===== config.mk =====
export PLATFORM = ihp-sg13g2
export DESIGN_NAME = mul_div_unit
export DESIGN_NICKNAME = d
export VERILOG_FILES = /design/src/rtl/mul_div_unit.sv
export SDC_FILE = /design/constraint.sdc
export NUM_CORES = 1
export LEC_CHECK = 0
export BUFFER_PORTS_ARGS = -buffer_cell sg13g2_buf_4
export CAP_MARGIN = 20
export CORE_UTILIZATION = 40
export DETAILED_ROUTE_END_ITERATION = 12
export GPL_TIMING_DRIVEN = 0
export SYNTH_ARGS = -nofsm -noshare
export SYNTH_HDL_FRONTEND = slang
export SYNTH_SLANG_ARGS = --single-unit

===== constraint.sdc =====
create_clock -name clk -period 5.2 [get_ports clk]
set_input_delay 1.04 -clock clk [delete_from_list [all_inputs] [get_ports clk]]
set_output_delay 1.04 -clock clk [all_outputs]
set_load 0.01 [all_outputs]

===== src/rtl/mul_div_unit.sv =====
// Iterative RV32M multiply/divide unit for the Execute stage.
// Each operation takes a fixed 34 cycles: one capture edge, one PREP cycle,
// 32 CALC iterations, and a one-cycle DONE pulse with a registered result.
module mul_div_unit (
    input  logic        clk,
    input  logic        reset,
    input  logic        start,
    input  logic        flush,
    input  logic [2:0]  funct3,
    input  logic [31:0] operandA,
    input  logic [31:0] operandB,
    output logic        busy,
    output logic        done,
    output logic [31:0] result
);

    typedef enum logic [1:0] {StIdle, StPrep, StCalc, StDone} state_e;

    state_e      state_q, state_d;
    logic [2:0]  funct3_q, funct3_d;
    logic [31:0] opa_q, opa_d;
    logic [31:0] opb_q, opb_d;
    logic        neg_a_q, neg_a_d;
    logic        neg_b_q, neg_b_d;
    logic        div_zero_q, div_zero_d;
    logic        ovf_q, ovf_d;
    logic [31:0] mag_b_q, mag_b_d;
    // Multiply: high half of the running product. Divide: partial remainder.
    logic [32:0] acc_q, acc_d;
    // Multiply: low product half / remaining multiplier. Divide: dividend/quotient.
    logic [31:0] lo_q, lo_d;
    logic [5:0]  cnt_q, cnt_d;
    logic [31:0] result_q, result_d;

    logic        signed_a, signed_b;
    logic [31:0] abs_a, abs_b;
    logic [32:0] mul_sum;
    logic [32:0] mul_acc_nx;
    logic [31:0] mul_lo_nx;
    logic [33:0] diff;
    logic [32:0] div_acc_nx;
    logic [31:0] div_lo_nx;
    logic [63:0] prod, prod_s;
    logic [31:0] quo, rem;
    logic [31:0] final_res;

    // Operand signedness and magnitudes from the captured operation.
    always_comb begin
        signed_a = (funct3_q == 3'b001) || (funct3_q == 3'b010) ||
                   (funct3_q == 3'b100) || (funct3_q == 3'b110);
        signed_b = (funct3_q == 3'b001) || (funct3_q == 3'b100) || (funct3_q == 3'b110);
        abs_a    = (signed_a && opa_q[31]) ? -opa_q : opa_q;
        abs_b    = (signed_b && opb_q[31]) ? -opb_q : opb_q;
    end

    // One shift-add / restoring-divide iteration, plus the final sign correction.
    always_comb begin
        // acc_q[32] is always zero between iterations, so the 33-bit sum cannot overflow.
        mul_sum    = acc_q + (lo_q[0] ? {1'b0, mag_b_q} : 33'd0);
        mul_acc_nx = {1'b0, mul_sum[32:1]};
        mul_lo_nx  = {mul_sum[0], lo_q[31:1]};

        diff       = {acc_q, lo_q[31]} - {2'b00, mag_b_q};
        div_acc_nx = diff[33] ? {acc_q[31:0], lo_q[31]} : diff[32:0];
        div_lo_nx  = {lo_q[30:0], ~diff[33]};

        prod   = {mul_acc_nx[31:0], mul_lo_nx};
        prod_s = (neg_a_q ^ neg_b_q) ? -prod : prod;
        quo    = div_lo_nx;
        rem    = div_acc_nx[31:0];

        final_res = '0;
        unique case (funct3_q)
            3'b000: final_res = prod_s[31:0];
            3'b001, 3'b010, 3'b011: final_res = prod_s[63:32];
            3'b100, 3'b101: begin
                if (div_zero_q)             final_res = 32'hFFFF_FFFF;
                else if (ovf_q)             final_res = 32'h8000_0000;
                else if (neg_a_q ^ neg_b_q) final_res = -quo;
                else                        final_res = quo;
            end
            default: begin
                if (div_zero_q)   final_res = opa_q;
                else if (ovf_q)   final_res = 32'h0000_0000;
                else if (neg_a_q) final_res = -rem;
                else              final_res = rem;
            end
        endcase
    end

    // Next-state and datapath updates; flush overrides everything except reset.
    always_comb begin
        state_d    = state_q;
        funct3_d   = funct3_q;
        opa_d      = opa_q;
        opb_d      = opb_q;
        neg_a_d    = neg_a_q;
        neg_b_d    = neg_b_q;
        div_zero_d = div_zero_q;
        ovf_d      = ovf_q;
        mag_b_d    = mag_b_q;
        acc_d      = acc_q;
        lo_d       = lo_q;
        cnt_d      = cnt_q;
        result_d   = result_q;

        unique case (state_q)
            StIdle, StDone: begin
                if (start) begin
                    funct3_d = funct3;
                    opa_d    = operandA;
                    opb_d    = operandB;
                    state_d  = StPrep;
                end else begin
                    state_d  = StIdle;
                end
            end
            StPrep: begin
                neg_a_d    = signed_a && opa_q[31];
                neg_b_d    = signed_b && opb_q[31];
                mag_b_d    = abs_b;
                lo_d       = abs_a;
                acc_d      = '0;
                cnt_d      = '0;
                div_zero_d = (opb_q == 32'h0);
                ovf_d      = ((funct3_q == 3'b100) || (funct3_q == 3'b110)) &&
                             (opa_q == 32'h8000_0000) && (opb_q == 32'hFFFF_FFFF);
                state_d    = StCalc;
            end
            default: begin
                acc_d = funct3_q[2] ? div_acc_nx : mul_acc_nx;
                lo_d  = funct3_q[2] ? div_lo_nx : mul_lo_nx;
                cnt_d = cnt_q + 6'd1;
                if (cnt_q == 6'd31) begin
                    result_d = final_res;
                    state_d  = StDone;
                end
            end
        endcase

        if (flush) begin
            state_d  = StIdle;
            result_d = result_q;
        end
    end

    // State register with synchronous reset.
    always_ff @(posedge clk) begin
        if (reset) begin
            state_q    <= StIdle;
            funct3_q   <= '0;
            opa_q      <= '0;
            opb_q      <= '0;
            neg_a_q    <= 1'b0;
            neg_b_q    <= 1'b0;
            div_zero_q <= 1'b0;
            ovf_q      <= 1'b0;
            mag_b_q    <= '0;
            acc_q      <= '0;
            lo_q       <= '0;
            cnt_q      <= '0;
            result_q   <= '0;
        end else begin
            state_q    <= state_d;
            funct3_q   <= funct3_d;
            opa_q      <= opa_d;
            opb_q      <= opb_d;
            neg_a_q    <= neg_a_d;
            neg_b_q    <= neg_b_d;
            div_zero_q <= div_zero_d;
            ovf_q      <= ovf_d;
            mag_b_q    <= mag_b_d;
            acc_q      <= acc_d;
            lo_q       <= lo_d;
            cnt_q      <= cnt_d;
            result_q   <= result_d;
        end
    end

    // Status outputs decoded from the state register.
    always_comb begin
        busy   = (state_q == StPrep) || (state_q == StCalc);
        done   = (state_q == StDone);
        result = result_q;
    end

endmodule


# Word level (Yosys, flattened, before mapping)
# Index checks and enable logic that the tools add are counted.
# word_totals
reg_bits	208
out_inout_bits	34
elab_cells	79
# classes
reduce_logical	22
mux	20
eq_ne	12
n_addsub	8
n_bitwise	4
# op_table
cell	n
32-bit 2-to-1 mux	10
32-bit negator	4
32-bit case mux with 3 select lines	1
33-bit 2-to-1 mux	2
33-bit case mux with 2 select lines	1
32-bit == test (second input constant)	2
64-bit 2-to-1 mux	1
64-bit negator	1
32-bit case mux with 2 select lines	1
34-bit by 32-bit subtractor with 34-bit output	1
33-bit by 32-bit adder with 33-bit output	1
32-bit zero test	1
6-bit case mux with 2 select lines	1
3-bit == test (second input constant)	3
1-bit logical OR	7
6-bit by 1-bit adder with 6-bit output (second input constant)	1
3-bit by 2-bit == test with 1-bit output (second input constant)	2
6-bit by 5-bit == test with 1-bit output (second input constant)	1
2-bit OR reduction	3
3-bit OR reduction	2
2-bit == test (second input constant)	2
1-bit logical AND	4
2-bit case mux with 2 select lines	1
3-bit by 1-bit == test with 1-bit output (second input constant)	1
other kinds (10)	12

# Depth between registers and ports, before layout
# Gate-level depths: netlist (run 1).
# logic_depth
word_depth	7
ltp_mapped	31

# Least setup slack after synthesis (run 1)
# No wires, ideal clock.
# synth_path
path_type	register -> register
from	register mag_b_q[0]
to	register result_q[31], in the netlist result[31]
slack_ns	1.497
required_time_ns	5.067
setup_time_ns	0.133
path_stages_with_launch	30
t_arrival_ns	3.570
period_less_slack_ns	3.703
path_buffers	8
path_cell_list	dfrbpq_1 > buf_8 > nor2b_1 > a221oi_1 > o21ai_1 > a21oi_2 > buf_8 > a221oi_1 > or4_1 > nand3_1 > buf_4 > a21o_1 > buf_4 > nand2_1 > buf_4 > mux4_1 > or4_1 > buf_4 > nor4_2 > nand3_1 > buf_4 > nor4_1 > buf_4 > nand4_1 > nor4_1 > nand2_1 > o21ai_1 > xor2_1 > o21ai_1 > nand4_1
# synth_between
elab_chain_cells	7
# synth_lines
element	line_no	source
start, declared	27	logic [31:0] mag_b_q, mag_b_d;
start signal, assigned	172	mag_b_q <= mag_b_d;
34-bit by 32-bit subtractor with 34-bit output	63	diff = {acc_q, lo_q[31]} - {2'b00, mag_b_q};
33-bit 2-to-1 mux or 1-bit NOT (tied branches)	64, 65	
32-bit negator, on equally long branches	85, 79	
32-bit 2-to-1 mux, on equally long branches	85, 79	
32-bit 2-to-1 mux, on equally long branches	84, 78	
32-bit 2-to-1 mux, on equally long branches	83, 77	
32-bit case mux with 3 select lines *	73	unique case (funct3_q)
end signal, assigned	176	result_q <= result_d;
end, declared	33	logic [31:0] result_q, result_d;
# Mark *: on every way between the ends. The rest lies on a longest branch, timed or not.
# A chain may end at the register's enable or synchronous reset.

# Final worst setup path (run 1)
# layout_path
from	register mag_b_q[0]
to	register result_q[10], in the netlist result[10]
# The elaborated chain is that of the path after synthesis.

==> results of run 1 <==
## through the flow
step | hold slack (ps) | power, uW
after floorplan | 288 | 2840
after global placement | 309 | 3090
after detailed placement | 310 | 3140
after CTS | 317 | 4590
after global routing | 327 | 4760
final | 314 | 4610
## per-layer routing
| metal | vias to the layer above | routed length (um) |
|---|---|---|
| Metal1 | 11700 | - |
| Metal2 | 11100 | 51300 |
| Metal3 | 1185 | 57400 |
| Metal4 | 170 | 9560 |
| Metal5 | - | 2690 |
## critical path: cells and delay by family (launching register included)
family | cells | cell delay (ps)
AOI/OAI and AO/OA | 9 | 1190
xor gates and xnor gates | 3 | 530
buffers and inverters | 11 | 1980
DFF | 1 | 190
and+or+nand+nor | 5 | 870
## cells by family after synthesis
family / count (synthesis) / share of synthesized area
XOR/XNOR: 303 / 0.116
flip-flops: 208 / 0.269
other: 1 / 0.000192
buffers and inverters: 489 / 0.0974
AO/OA/AOI/OAI: 797 / 0.208
AND/OR/NAND/NOR: 1359 / 0.299
multiplexers: 21 / 0.0106
## cell type report
cell class | instances | area (um^2) | area share
Sequential cell | 208 | 10200 | 0.231
Clock buffer | 33 | 1500 | 0.0340
Timing Repair Buffer | 332 | 3150 | 0.0715
Buffer | 409 | 3260 | 0.0739
Inverter | 80 | 437 | 0.00992
Multi-Input combinational cell | 2480 | 24000 | 0.545
Tie cell | 208 | 1510 | 0.0343
## state kept, by name (all words and copies together) (netlist names)
name,cells
acc_q,33
cnt_q,6
div_zero_q,1
funct3_q,3
lo_q,32
mag_b_q,32
neg_a_q,1
neg_b_q,1
opa_q,32
opb_q,32
ovf_q,1
result,32
state_q,2
## timing repair
action | in CTS | in global routing
gates resized for setup | 0 | 3
hold endpoints to repair | 0 | 0
setup buffers | 0 | 3
setup endpoints to repair | 0 | 3
## layout by cell type, fill, tap and decap left out, types with 17 or more instances in the layout
cell / count
sg13g2_tiehi: 208
sg13g2_xor2_1: 85
sg13g2_nor3_1: 112
sg13g2_a21o_1: 32
sg13g2_a22oi_1: 70
sg13g2_or3_1: 17
sg13g2_xnor2_1: 218
sg13g2_and2_1: 61
sg13g2_dfrbpq_1: 208
sg13g2_nand3_1: 63
sg13g2_nor4_1: 29
sg13g2_a221oi_1: 70
sg13g2_o21ai_1: 312
sg13g2_nand3b_1: 22
sg13g2_buf_2: 48
sg13g2_nand2b_1: 54
sg13g2_nor2b_1: 37
sg13g2_buf_4: 120
sg13g2_nand2_1: 407
sg13g2_nor2_1: 430
sg13g2_buf_16: 34
sg13g2_inv_1: 79
sg13g2_a21oi_1: 309
sg13g2_or2_1: 31
sg13g2_mux2_1: 20
sg13g2_nand4_1: 49
sg13g2_buf_1: 570
## where the power goes
| group | switching, uW | total, uW | internal [uW] |
|---|---|---|---|
| Combinational | 592 | 909 | 317 |
| Sequential | 14.3 | 2250 | 2230 |
| Clock | 532 | 1460 | 923 |
| Total | 1140 | 4610 | 3470 |
## worst max-delay path by stage
| stage | startpoint | endpoint | slack, ps | depth (start not counted) |
|---|---|---|---|---|
| floorplan | mag_b_q[0] | result[31] | 1500 | 29 |
| global placement | mag_b_q[0] | result[31] | 660 | 29 |
| detailed placement | mag_b_q[0] | result[7] | 420 | 31 |
| CTS | mag_b_q[0] | result[7] | 370 | 31 |
| global route | lo_q[0] | result[31] | 20 | 28 |
| finish | mag_b_q[0] | result[10] | 300 | 28 |
==> results.md, run 1 <==
Die:
- From bottom edge to top edge, the die measures 343 um.
- The full die area is 118000 um^2.
- The number of well taps is 0.
- The die width is around 340 um.
- In this run the core area contains 81 standard-cell rows.
- The core region is approximately 94000 um^2.
- The starting density of the core is 0.403.
- Pin placement for this block handled ~110 I/O pins.

Synthesis:
- The share of synthesized area in the top cell type comes to 0.269.
- The commonest cells after synthesis are 430 x sg13g2_nor2_1, 407 x sg13g2_nand2_1, 341 x sg13g2_buf_1, 312 x sg13g2_o21ai_1, 309 x sg13g2_a21oi_1.
- The number of storage elements in the synthesis netlist is 208.
- After synthesis the cells add up to ~38000 um^2.
- The biggest area contributor in the post-synthesis netlist is sg13g2_dfrbpq_1.
- A synthesized cell averages 11.9 um^2.
- The most common cell in the netlist is sg13g2_nor2_1.
- The number of cells produced by synthesis is 3178.
- The sequential share of the synthesized area is 0.269.
- In this run, distinct cell masters in the synthesized netlist total 37.
- The number of synthesis warnings is 1.
- The most used flip-flop cell after synthesis is sg13g2_dfrbpq_1.
- Sorting the synthesized cells by area gives the leading types as sg13g2_dfrbpq_1 27%, sg13g2_xnor2_1 8.4%, sg13g2_nor2_1 8.2%, sg13g2_nand2_1 7.8%, sg13g2_o21ai_1 7.5%.

Timing:
- The number of hold violations in the final report is 0.
- Setup repair after global routing left no endpoint under its margin.
- The max-fanout violation count is 0.
- The final-layout setup total negative slack is 0 ps.
- The share of the clock period used by the worst path is 0.943.
- The count of endpoints failing setup in the final report is 0.
- For the final database, setup skew stands at 24.2 ps.
- Counting I/O delays and the setup requirement, the final critical path takes approximately 4900 ps.
- At the pin with the least slew margin, the transition time is 504 ps.
- For this run, the top clock speed supported by timing is about 0.20 GHz.
- The final number of max-transition violations is 0.
- Measured against its own limit, the worst slew margin works out to 0.799.
- The setup slack after layout is approximately 300 ps.

CTS:
- The buffer depth of the longest clock path is 3.
- CTS placed an instance of sg13g2_buf_16 at the clock tree root.
- The H-tree was split into 2 levels.
- The number of hold buffers added after CTS is 0.
- Clock latency on the worst-skew pair, taken at its later pin, is ~280 ps.
- The clock transition at the registers of the reported paths is 30 ps.
- The TritonCTS clock tree is done.
- Clock tree synthesis found a total of between 200 and 250 sinks.
- The number of buffers created by CTS is 31.

Placement:
- In this run the cell area measured after placement is ~43000 um^2.
- After legalization and detailed placement, the total HPWL measured between 100000 and 150000 um.
- Input and output buffers added on the ports amount to between 100 and 150.
- The last weighted congestion value of the routability-driven placer is between 0.5 and 0.6.
- Once placement completed, the tool counted placed cells totaling 3714.
- The worst slack at placement is around 420 ps.

Power and ir drop:
- Power spread over the standard cell area amounts to about 100 nW/um^2.
- The maximum resistive drop on vdd is 3430 uV.
- Summed over all cells, the static leakage comes to between 3 and 4 uW.

Critical path:
- STA classifies the critical path startpoint as a register.
- The critical path in this run is classified as reg -> reg.
- The kind of end point of the critical path is a register.
- Among all stages on the critical path, the largest delay is contributed by sg13g2_buf_1.
- The most repeated library cell on the critical path is sg13g2_buf_1.
- The maximum fanout encountered on the critical timing path is 8.
- The data required time at the worst endpoint is 5330 ps.
- The endpoint of the most critical register-to-register path is result[10].
- The worst register-to-register path begins at mag_b_q[0].
- The delay contributed by the slowest stage of the critical path is 330 ps.
- The slack of the worst reg-to-reg path is around 300 ps.
- For the worst flop-to-flop path, the logic depth is 28.
- The critical path data arrival time is 5030 ps.

Route:
- Dividing the detail-routed wire length by the instance count gives roughly 32 um.
- The count of vias placed by the detailed router is around 24000.
- The vias per cell is roughly 6.5.
- The antenna violation net count after detailed routing is 0.
- The DRC violation count after routing is 0.
- The number of optimization iterations in the first detailed-route pass is 5.
- The number of design-rule violations left by the first detailed-router iteration is roughly 1800.
- The final routed wirelength across all metal layers is around 120000 um.

Hold path:
- The worst min-delay path class is reg -> reg.
- For hold timing, the worst endpoint is opb_q[6].
- The worst hold path stage count is 2.
- In this run the most critical hold path is launched from opb_q[6].

Final layout:
- At the end of the flow, the number of nets in the layout was between 3000 and 4000.
- The proportion of layout cells with a drive suffix above 1 is 0.0587.
- The repair_antennas step left the layout with diodes totalling 0.
- The relative area change from synthesis to final layout is 16.3%.
- The filler-free cell count of the finished design is approximately 3800.
- Measured on the finished design, the core utilization comes to 0.469.
- The area of all placed cells without fillers is 44100 um^2.
- The count of filler cells inserted in the layout is 6040.

Flow run:
- Max-cap violations in this run came to 0.

Global route:
- In the global route stage, Metal3 resource usage came out at 0.231.
- The via count of the first global-routing pass is roughly 24000.
- The initial antenna violation count is 1.
- For this run, global-route usage on Metal4 was measured as 0.0131.
- In this run the most used layer during global routing was Metal2.
- The routing usage on Metal2 is 0.282.
- For this run the aggregate overflow at the end of global routing stands at 0.
- The first global-routing pass estimated 176000 um of wire.
- Across every metal layer, demand over resource in global routing totals 0.132.
- The pin count of the biggest net entering global routing is 9.

Outcome:
- The flow ran to the end, and the final reports show no timing, DRC or antenna violations.
Note: power is estimated with default switching activity, not from simulation.
==> inputs of run 2 (changes only) <==
- TNS_END_PERCENT: unset -> 20
- clock period: 5.2 -> 4.79 ns (I/O delays scaled with it)
==> run 2 against run 1 <==
Against the previous run:
- die area is the same
- global-route usage is essentially flat
- register-to-register slack lost 140 ps
- setup slack lost 140 ps
- via count grew 0.51%
- critical endpoint is now result[31]
- clock skew shrank 1.1 ps
==> results.md, run 2 (synthesized netlist as in run 1, its figures left out) <==
Global route:
- The via count of the first global-routing pass came to 23600 (unchanged).
- The total grt overflow is 0 (unchanged).
- The global router's overall resource usage is 0.132 (about the same).
- The wire length of the first global-routing pass is 176000 um (about the same).
- The initial antenna violation count is 1 (unchanged).
- The pin count of the biggest net entering global routing is 9 (unchanged).

Critical path:
- The length in cells of the worst reg-to-reg path is 35 (was 28).
- The most repeated library cell on the critical path is sg13g2_buf_2 (was sg13g2_buf_1).
- The class of the most critical setup path is reg -> reg (unchanged).
- The critical path data arrival time came to 4790 ps (was 5030 ps).
- The cell type of the slowest stage on the worst timing path is sg13g2_dfrbpq_1 (was sg13g2_buf_1).
- The maximum fanout encountered on the critical timing path is 8 (unchanged).
- The kind of end point of the critical path is a register (unchanged).
- The startpoint type of the worst setup path is a register (unchanged).
- The delay contributed by the slowest stage of the critical path came to 200 ps (was 330 ps).
- The data required time at the worst endpoint is 4940 ps (was 5330 ps).

CTS:
- The source-to-sink clock delay at the later pin of the worst-skew pair was 280 ps (about the same).
- The number of hold buffers added after CTS is 0 (unchanged).
- The number of buffers created by CTS is 31 (unchanged).
- The buffer depth of the longest clock path came to 3 (unchanged).
- The number of sinks driven by the clock tree is 208 (unchanged).
- The TritonCTS clock tree is done (unchanged).
- The maximum level of the CTS H-tree is 2 (unchanged).
- The cell at the root of the clock tree is sg13g2_buf_16 (unchanged).
- The clock transition at the registers of the reported paths is 30 ps (about the same).

Timing:
- The number of hold violations in the final report is 0 (unchanged).
- The post-route minimum period is 4640 ps (was 4900 ps).
- The final number of max-transition violations is 0 (unchanged).
- The worst clock skew is 23.1 ps (was 24.2 ps).
- The transition time of the tightest slew-check pin is 516 ps (was 504 ps).
- The setup slack after layout is 155 ps (was 299 ps).
- The peak clock frequency supported by timing was 0.216 GHz (was 0.204 GHz).
- The headroom to the max-slew limit was 0.794 (was 0.799).
- The max-fanout violation count was 0 (unchanged).
- The count of endpoints failing setup in the final report is 0 (unchanged).
- The share of the clock period used by the worst path is 0.968 (was 0.943).
- RSZ-0062 raised after global routing: true (was false).

Route:
- The vias per cell is 6.47 (was 6.46).
- The number of design-rule violations left by the first detailed-router iteration is 1866 (was 1815).
- The DRC violation count after routing is 0 (unchanged).
- The number of optimization iterations in the first detailed-route pass is 5 (unchanged).
- The count of vias placed by the detailed router is 24400 (was 24200).
- The post-route Metal2 wirelength is 51500 um (was 51300 um).
- The average wire length per cell after detail routing is 32.2 um (was 32.3 um).
- The wire length on Metal4 came to 9550 um (was 9560 um).
- The antenna violation net count after detailed routing was 0 (unchanged).
- The final routed wirelength across all metal layers is 121000 um (about the same).
- The wire length on Metal3 was 57600 um (was 57400 um).

Power and ir drop:
- The maximum resistive drop on vdd is 3740 uV (was 3430 uV).
- The switching part of the total power came to 0.247 (about the same).
- The leakage component of the power is 3.25 uW (was 3.26 uW).
- The internal portion of total power is 3780 uW (was 3470 uW).
- The net switching power is 1240 uW (was 1140 uW).
- The part of the total power dissipated in the clock network is 0.315 (was 0.316).
- The register share of total power is 0.486 (was 0.487).
- The part of the power in combinational logic is 0.199 (was 0.197).
- The power density normalized to cell area is 113 nW/um^2 (was 105 nW/um^2).

Die:
- The number of I/O pins is 105 (unchanged).
- The core area is 94100 um^2 (unchanged).
- The full die area is 118000 um^2 (unchanged).
- The number of well taps is 0 (unchanged).
- The row count is 81 (unchanged).
- The vertical die dimension is 343 um (unchanged).
- The die width is 343 um (unchanged).
- The starting density of the core is 0.403 (unchanged).

Final layout:
- The leading cell type in the layout, fill and taps excluded is sg13g2_buf_1 (unchanged).
- The flip-flop count of the largest register, all copies and words added is 33 (unchanged).
- The register bank with the most flops is acc_q (unchanged).
- The area of all placed cells without fillers came to 44200 um^2 (was 44100 um^2).
- The proportion of layout cells with a drive suffix above 1 was 0.0635 (was 0.0587).
- The diode insertion count for antenna repair was 0 (unchanged).
- The relative area change from synthesis to final layout is 16.7% (was 16.3%).
- Most frequent cells in the layout: 567 x sg13g2_buf_1, 430 x sg13g2_nor2_1, 407 x sg13g2_nand2_1 (was 570 x sg13g2_buf_1, 430 x sg13g2_nor2_1, 407 x sg13g2_nand2_1).
- The post-layout net count is 3834 (was 3821).

Placement:
- The HPWL after detailed placement is 101000 um (unchanged).
- The worst slack at placement is 10.5 ps (was 420 ps).
- The last weighted congestion value of the routability-driven placer is 0.586 (unchanged).
- The placed standard-cell area came to 42500 um^2 (unchanged).
- The port buffer count is 102 (unchanged).

Hold path:
- The worst min-delay path class was reg -> reg (unchanged).
- The worst hold path stage count is 2 (unchanged).

Outcome:
- Run status: finished clean (unchanged).

Flow run:
- The max-cap check violation count is 0 (unchanged).
## run 2: final cells by class
| cell class | count | area (um^2) |
|---|---|---|
| Tie cell | 208 | 1510 |
| Sequential cell | 208 | 10200 |
| Fill cell | 6041 | 49800 |
| Multi-Input combinational cell | 2480 | 24000 |
| Inverter | 80 | 437 |
| Clock buffer | 33 | 1500 |
| Buffer | 409 | 3260 |
| Timing Repair Buffer | 345 | 3290 |
## run 2: worst paths after layout
| path | from | endpoint | slack (ps) |
|---|---|---|---|
| worst min-delay path | opb_q[6] | opb_q[6] | 310 |
| worst min register to register | opb_q[6] | opb_q[6] | 310 |
| worst max-delay path | acc_q[0] | result[31] | 150 |
| worst max register to register | acc_q[0] | result[31] | 150 |
## run 2: layer usage
layer / vias up / part of all wire / global-route usage
Metal5: - / 0.021 / 0.00591
Metal4: 166 / 0.079 / 0.0131
Metal3: 1185 / 0.48 / 0.231
Metal2: 11200 / 0.42 / 0.282
Metal1: 11800 / - / -
## run 2: power groups by stage
stage	logic, uW	registers (uW)	clock network, uW
after global routing	1080	2440	1660
after CTS	959	2440	1590
after global placement	896	2460	0
final	998	2440	1580
after floorplan	632	2450	0
after detailed placement	952	2460	0
## run 2: repair_timing
item | in CTS | in global routing
setup buffers | 0 | 16
resized for setup | 3 | 15
pin swaps | 0 | 10
endpoints found under the setup margin | 2 | 25
## run 2: critical path, delay by kind of cell, from the launching register on
family,cells,cell delay (ps)
buffers and inverters,14,1630
muxes,1,170
DFF,1,200
AOI/OAI and AO/OA,11,1270
xor gates and xnor gates,1,160
and+or+nand+nor,8,1070
## run 2: metrics by stage
step / cells / power, uW / hold slack, ps / TNS, ps / util
6_report: 3763 / 5020 / 313 / 0 / 0.470
5_1_grt: 3763 / 5180 / 327 / -70.9 / 0.470
4_1_cts: 3747 / 4990 / 317 / 0 / 0.468
3_5_place_dp: 3714 / 3410 / 310 / 0 / 0.452
3_3_place_gp: 3487 / 3350 / 309 / 0 / 0.435
2_1_floorplan: 3385 / 3080 / 288 / 0 / -
==> inputs of run 3 (changes only) <==
--- a/config.mk
+++ b/config.mk
@@ -8,7 +8,8 @@
 export BUFFER_PORTS_ARGS = -buffer_cell sg13g2_buf_4
 export CAP_MARGIN = 20
-export CORE_UTILIZATION = 40
+export CORE_UTILIZATION = 64
 export DETAILED_ROUTE_END_ITERATION = 12
 export GPL_TIMING_DRIVEN = 0
+export PLACE_DENSITY = 0.83
 export SYNTH_ARGS = -nofsm -noshare
 export SYNTH_HDL_FRONTEND = slang
==> constraint.sdc (replaced) <==
create_clock -name clk -period 4.79 [get_ports clk]
set_input_delay 0.958 -clock clk [delete_from_list [all_inputs] [get_ports clk]]
set_output_delay 0.958 -clock clk [all_outputs]
set_load 0.1 [all_outputs]
==> run 3 against run 2 <==
Against the previous run:
- die area decreased by 34%
- non-clock buffer count increased by 7
- first-iteration DRC count increased by 55%
- fmax increased by 1.1%
- sequential power about the same
- largest power group unchanged
- final cell count increased by 0.19%
- setup slack improved by 49 ps
==> results.md, run 3 (synthesized netlist as in run 1, its figures left out) <==
Outcome:
- Run status: finished clean (unchanged).

Final layout:
- Most frequent cells in the layout: 573 x sg13g2_buf_1, 430 x sg13g2_nor2_1, 407 x sg13g2_nand2_1 (was 567 x sg13g2_buf_1, 430 x sg13g2_nor2_1, 407 x sg13g2_nand2_1).
- The post-layout net count was 3841 (was 3834).
- The share of the core filled with cells in the final layout is 0.752 (was 0.470).
- The flip-flop count of the largest register, all copies and words added is 33 (unchanged).
- The diode insertion count for antenna repair was 0 (unchanged).
- The proportion of layout cells with a drive suffix above 1 is 0.0634 (was 0.0635).
- The register bank with the most flops is acc_q (unchanged).
- The count of filler cells inserted in the layout is 2942 (was 6041).
- The relative area change from synthesis to final layout came to 16.6% (was 16.7%).
- The filler-free cell count of the finished design is 3770 (was 3763).
- The leading cell type in the layout, fill and taps excluded is sg13g2_buf_1 (unchanged).

Timing:
- The post-route minimum period is 4590 ps (was 4640 ps).
- The setup slack after layout came to 204 ps (was 155 ps).
- The max-fanout violation count is 0 (unchanged).
- The share of the clock period used by the worst path is 0.958 (was 0.968).
- The transition time of the tightest slew-check pin is 486 ps (was 516 ps).
- The peak clock frequency supported by timing came to 0.218 GHz (was 0.216 GHz).
- The count of endpoints failing setup in the final report was 0 (unchanged).
- The headroom to the max-slew limit came to 0.806 (was 0.794).
- The final number of max-transition violations was 0 (unchanged).
- The worst clock skew is 15.0 ps (was 23.1 ps).
- The number of hold violations in the final report is 0 (unchanged).

Critical path:
- The maximum fanout encountered on the critical timing path is 8 (unchanged).
- The slack of the worst reg-to-reg path is 200 ps (was 150 ps).
- The data required time at the worst endpoint is 4990 ps (was 4940 ps).
- The kind of end point of the critical path is a register (unchanged).
- The cell type of the slowest stage on the worst timing path is sg13g2_a221oi_1 (was sg13g2_dfrbpq_1).
- The startpoint type of the worst setup path is a register (unchanged).
- The class of the most critical setup path is reg -> reg (unchanged).
- The delay contributed by the slowest stage of the critical path came to 350 ps (was 200 ps).
- The most repeated library cell on the critical path is sg13g2_buf_2 (unchanged).
- The critical path data arrival time is 4790 ps (about the same).

Placement:
- The last weighted congestion value of the routability-driven placer is 0.626 (was 0.586).
- The worst slack at placement is -24.7 ps (was 10.5 ps).
- The port buffer count is 102 (unchanged).
- The HPWL after detailed placement is 96400 um (was 101000 um).
- The placed cell count is 3714 (unchanged).

Die:
- The die width is 278 um (was 343 um).
- The number of I/O pins is 105 (unchanged).
- The number of well taps is 0 (unchanged).
- The core area is 58800 um^2 (was 94100 um^2).
- The vertical die dimension is 278 um (was 343 um).
- The starting density of the core was 0.645 (was 0.403).
- The full die area is 77500 um^2 (was 118000 um^2).
- The row count is 64 (was 81).

Route:
- The final routed wirelength across all metal layers came to 117000 um (was 121000 um).
- The average wire length per cell after detail routing was 31.0 um (was 32.2 um).
- The number of optimization iterations in the first detailed-route pass is 7 (was 5).
- The vias per cell came to 6.90 (was 6.47).
- The number of design-rule violations left by the first detailed-router iteration is 2899 (was 1866).
- The DRC violation count after routing is 0 (unchanged).
- The count of vias placed by the detailed router was 26000 (was 24400).
- The antenna violation net count after detailed routing is 0 (unchanged).

Power and ir drop:
- The leakage component of the power is 1.12 uW (was 3.25 uW).
- The internal portion of total power is 3690 uW (was 3780 uW).
- The part of the power in combinational logic was 0.204 (was 0.199).
- The register share of total power is 0.496 (was 0.486).
- The net switching power is 1210 uW (was 1240 uW).
- The power density normalized to cell area was 111 nW/um^2 (was 113 nW/um^2).
- The switching part of the total power came to 0.247 (about the same).
- The maximum resistive drop on vdd is 4960 uV (was 3740 uV).
- The part of the total power dissipated in the clock network was 0.299 (was 0.315).

CTS:
- The maximum level of the CTS H-tree was 2 (unchanged).
- The cell at the root of the clock tree is sg13g2_buf_8 (was sg13g2_buf_16).
- The buffer depth of the longest clock path was 3 (unchanged).
- The source-to-sink clock delay at the later pin of the worst-skew pair is 320 ps (was 280 ps).
- The number of buffers created by CTS is 31 (unchanged).
- The number of sinks driven by the clock tree is 208 (unchanged).
- The clock transition at the registers of the reported paths is 30 ps (about the same).
- The TritonCTS clock tree is done (unchanged).

Global route:
- The global router's overall resource usage is 0.193 (was 0.132).
- The via count of the first global-routing pass is 23500 (was 23600).
- The initial antenna violation count is 0 (was 1).
- The pin count of the biggest net entering global routing was 9 (unchanged).
- The wire length of the first global-routing pass was 172000 um (was 176000 um).
- The total grt overflow is 0 (unchanged).

Hold path:
- The worst min-delay path class is reg -> reg (unchanged).

Flow run:
- The max-cap check violation count is 0 (unchanged).
-- run 3: changes by cell type in the layout (fill, tap and decap cells not counted) --
cell / delta
sg13g2_buf_1: +6
sg13g2_buf_16: -5
sg13g2_buf_4: +1
sg13g2_buf_8: +5
sg13g2_nor4_1: +1
sg13g2_nor4_2: -1
-- run 3: critical path: cells and delay by family (launching register included) --
family	cells	cell delay, ps
AND/OR/NAND/NOR	10	1280
flip-flops	1	180
multiplexers	1	170
AO/OA/AOI/OAI	9	1380
buffers and inverters	11	1300
XOR/XNOR	1	160
-- run 3: cell type report --
cell class / instances / area (um^2) / share of cell area
plain buffers: 409 / 3260 / 0.0737
clock buffers: 33 / 1390 / 0.0314
inverters: 80 / 437 / 0.00990
multi-input cells: 2480 / 24000 / 0.544
flip-flops and latches: 208 / 10200 / 0.231
tie cells: 208 / 1510 / 0.0342
repair buffers: 352 / 3350 / 0.0759
-- run 3: path summary, 6_finish.rpt --
path / start / end / depth (start not counted)
max: mag_b_q[0] / result[31] / 32
min: opb_q[5] / opb_q[5] / 2
max reg2reg: mag_b_q[0] / result[31] / 32
min reg2reg: opb_q[5] / opb_q[5] / 2
-- run 3: routing by layer --
metal | vias to the layer above | wire [um] | GRT usage
Metal1 | 11800 | - | -
Metal2 | 11500 | 46300 | 0.436
Metal3 | 2435 | 50000 | 0.300
Metal4 | 234 | 18300 | 0.0449
Metal5 | - | 2450 | 0.00667
-- run 3: repair_timing --
action | in CTS | in global routing
endpoints found under the setup margin | 2 | 33
gates resized for setup | 0 | 18
setup buffers | 1 | 22
hold buffers | 0 | 0
pin swaps | 0 | 9
-- run 3: power groups by stage --
stage | combinational (uW) | clock, uW | sequential (uW)
3_5_place_dp | 944 | 0 | 2460
3_3_place_gp | 867 | 0 | 2460
5_1_grt | 1070 | 1520 | 2440
2_1_floorplan | 634 | 0 | 2450
6_report | 1000 | 1470 | 2440
4_1_cts | 949 | 1460 | 2440
-- run 3: per-stage QoR --
| stage | area (um^2) | setup TNS [ps] | power, uW | hold WS [ps] |
|---|---|---|---|---|
| 5_1_grt | 44200 | -165 | 5030 | 338 |
| 2_1_floorplan | 39400 | 0 | 3080 | 288 |
| 3_5_place_dp | 42500 | -32.1 | 3400 | 320 |
| 6_report | 44200 | 0 | 4910 | 322 |
| 4_1_cts | 43900 | 0 | 4840 | 327 |
| 3_3_place_gp | 40900 | 0 | 3320 | 309 |
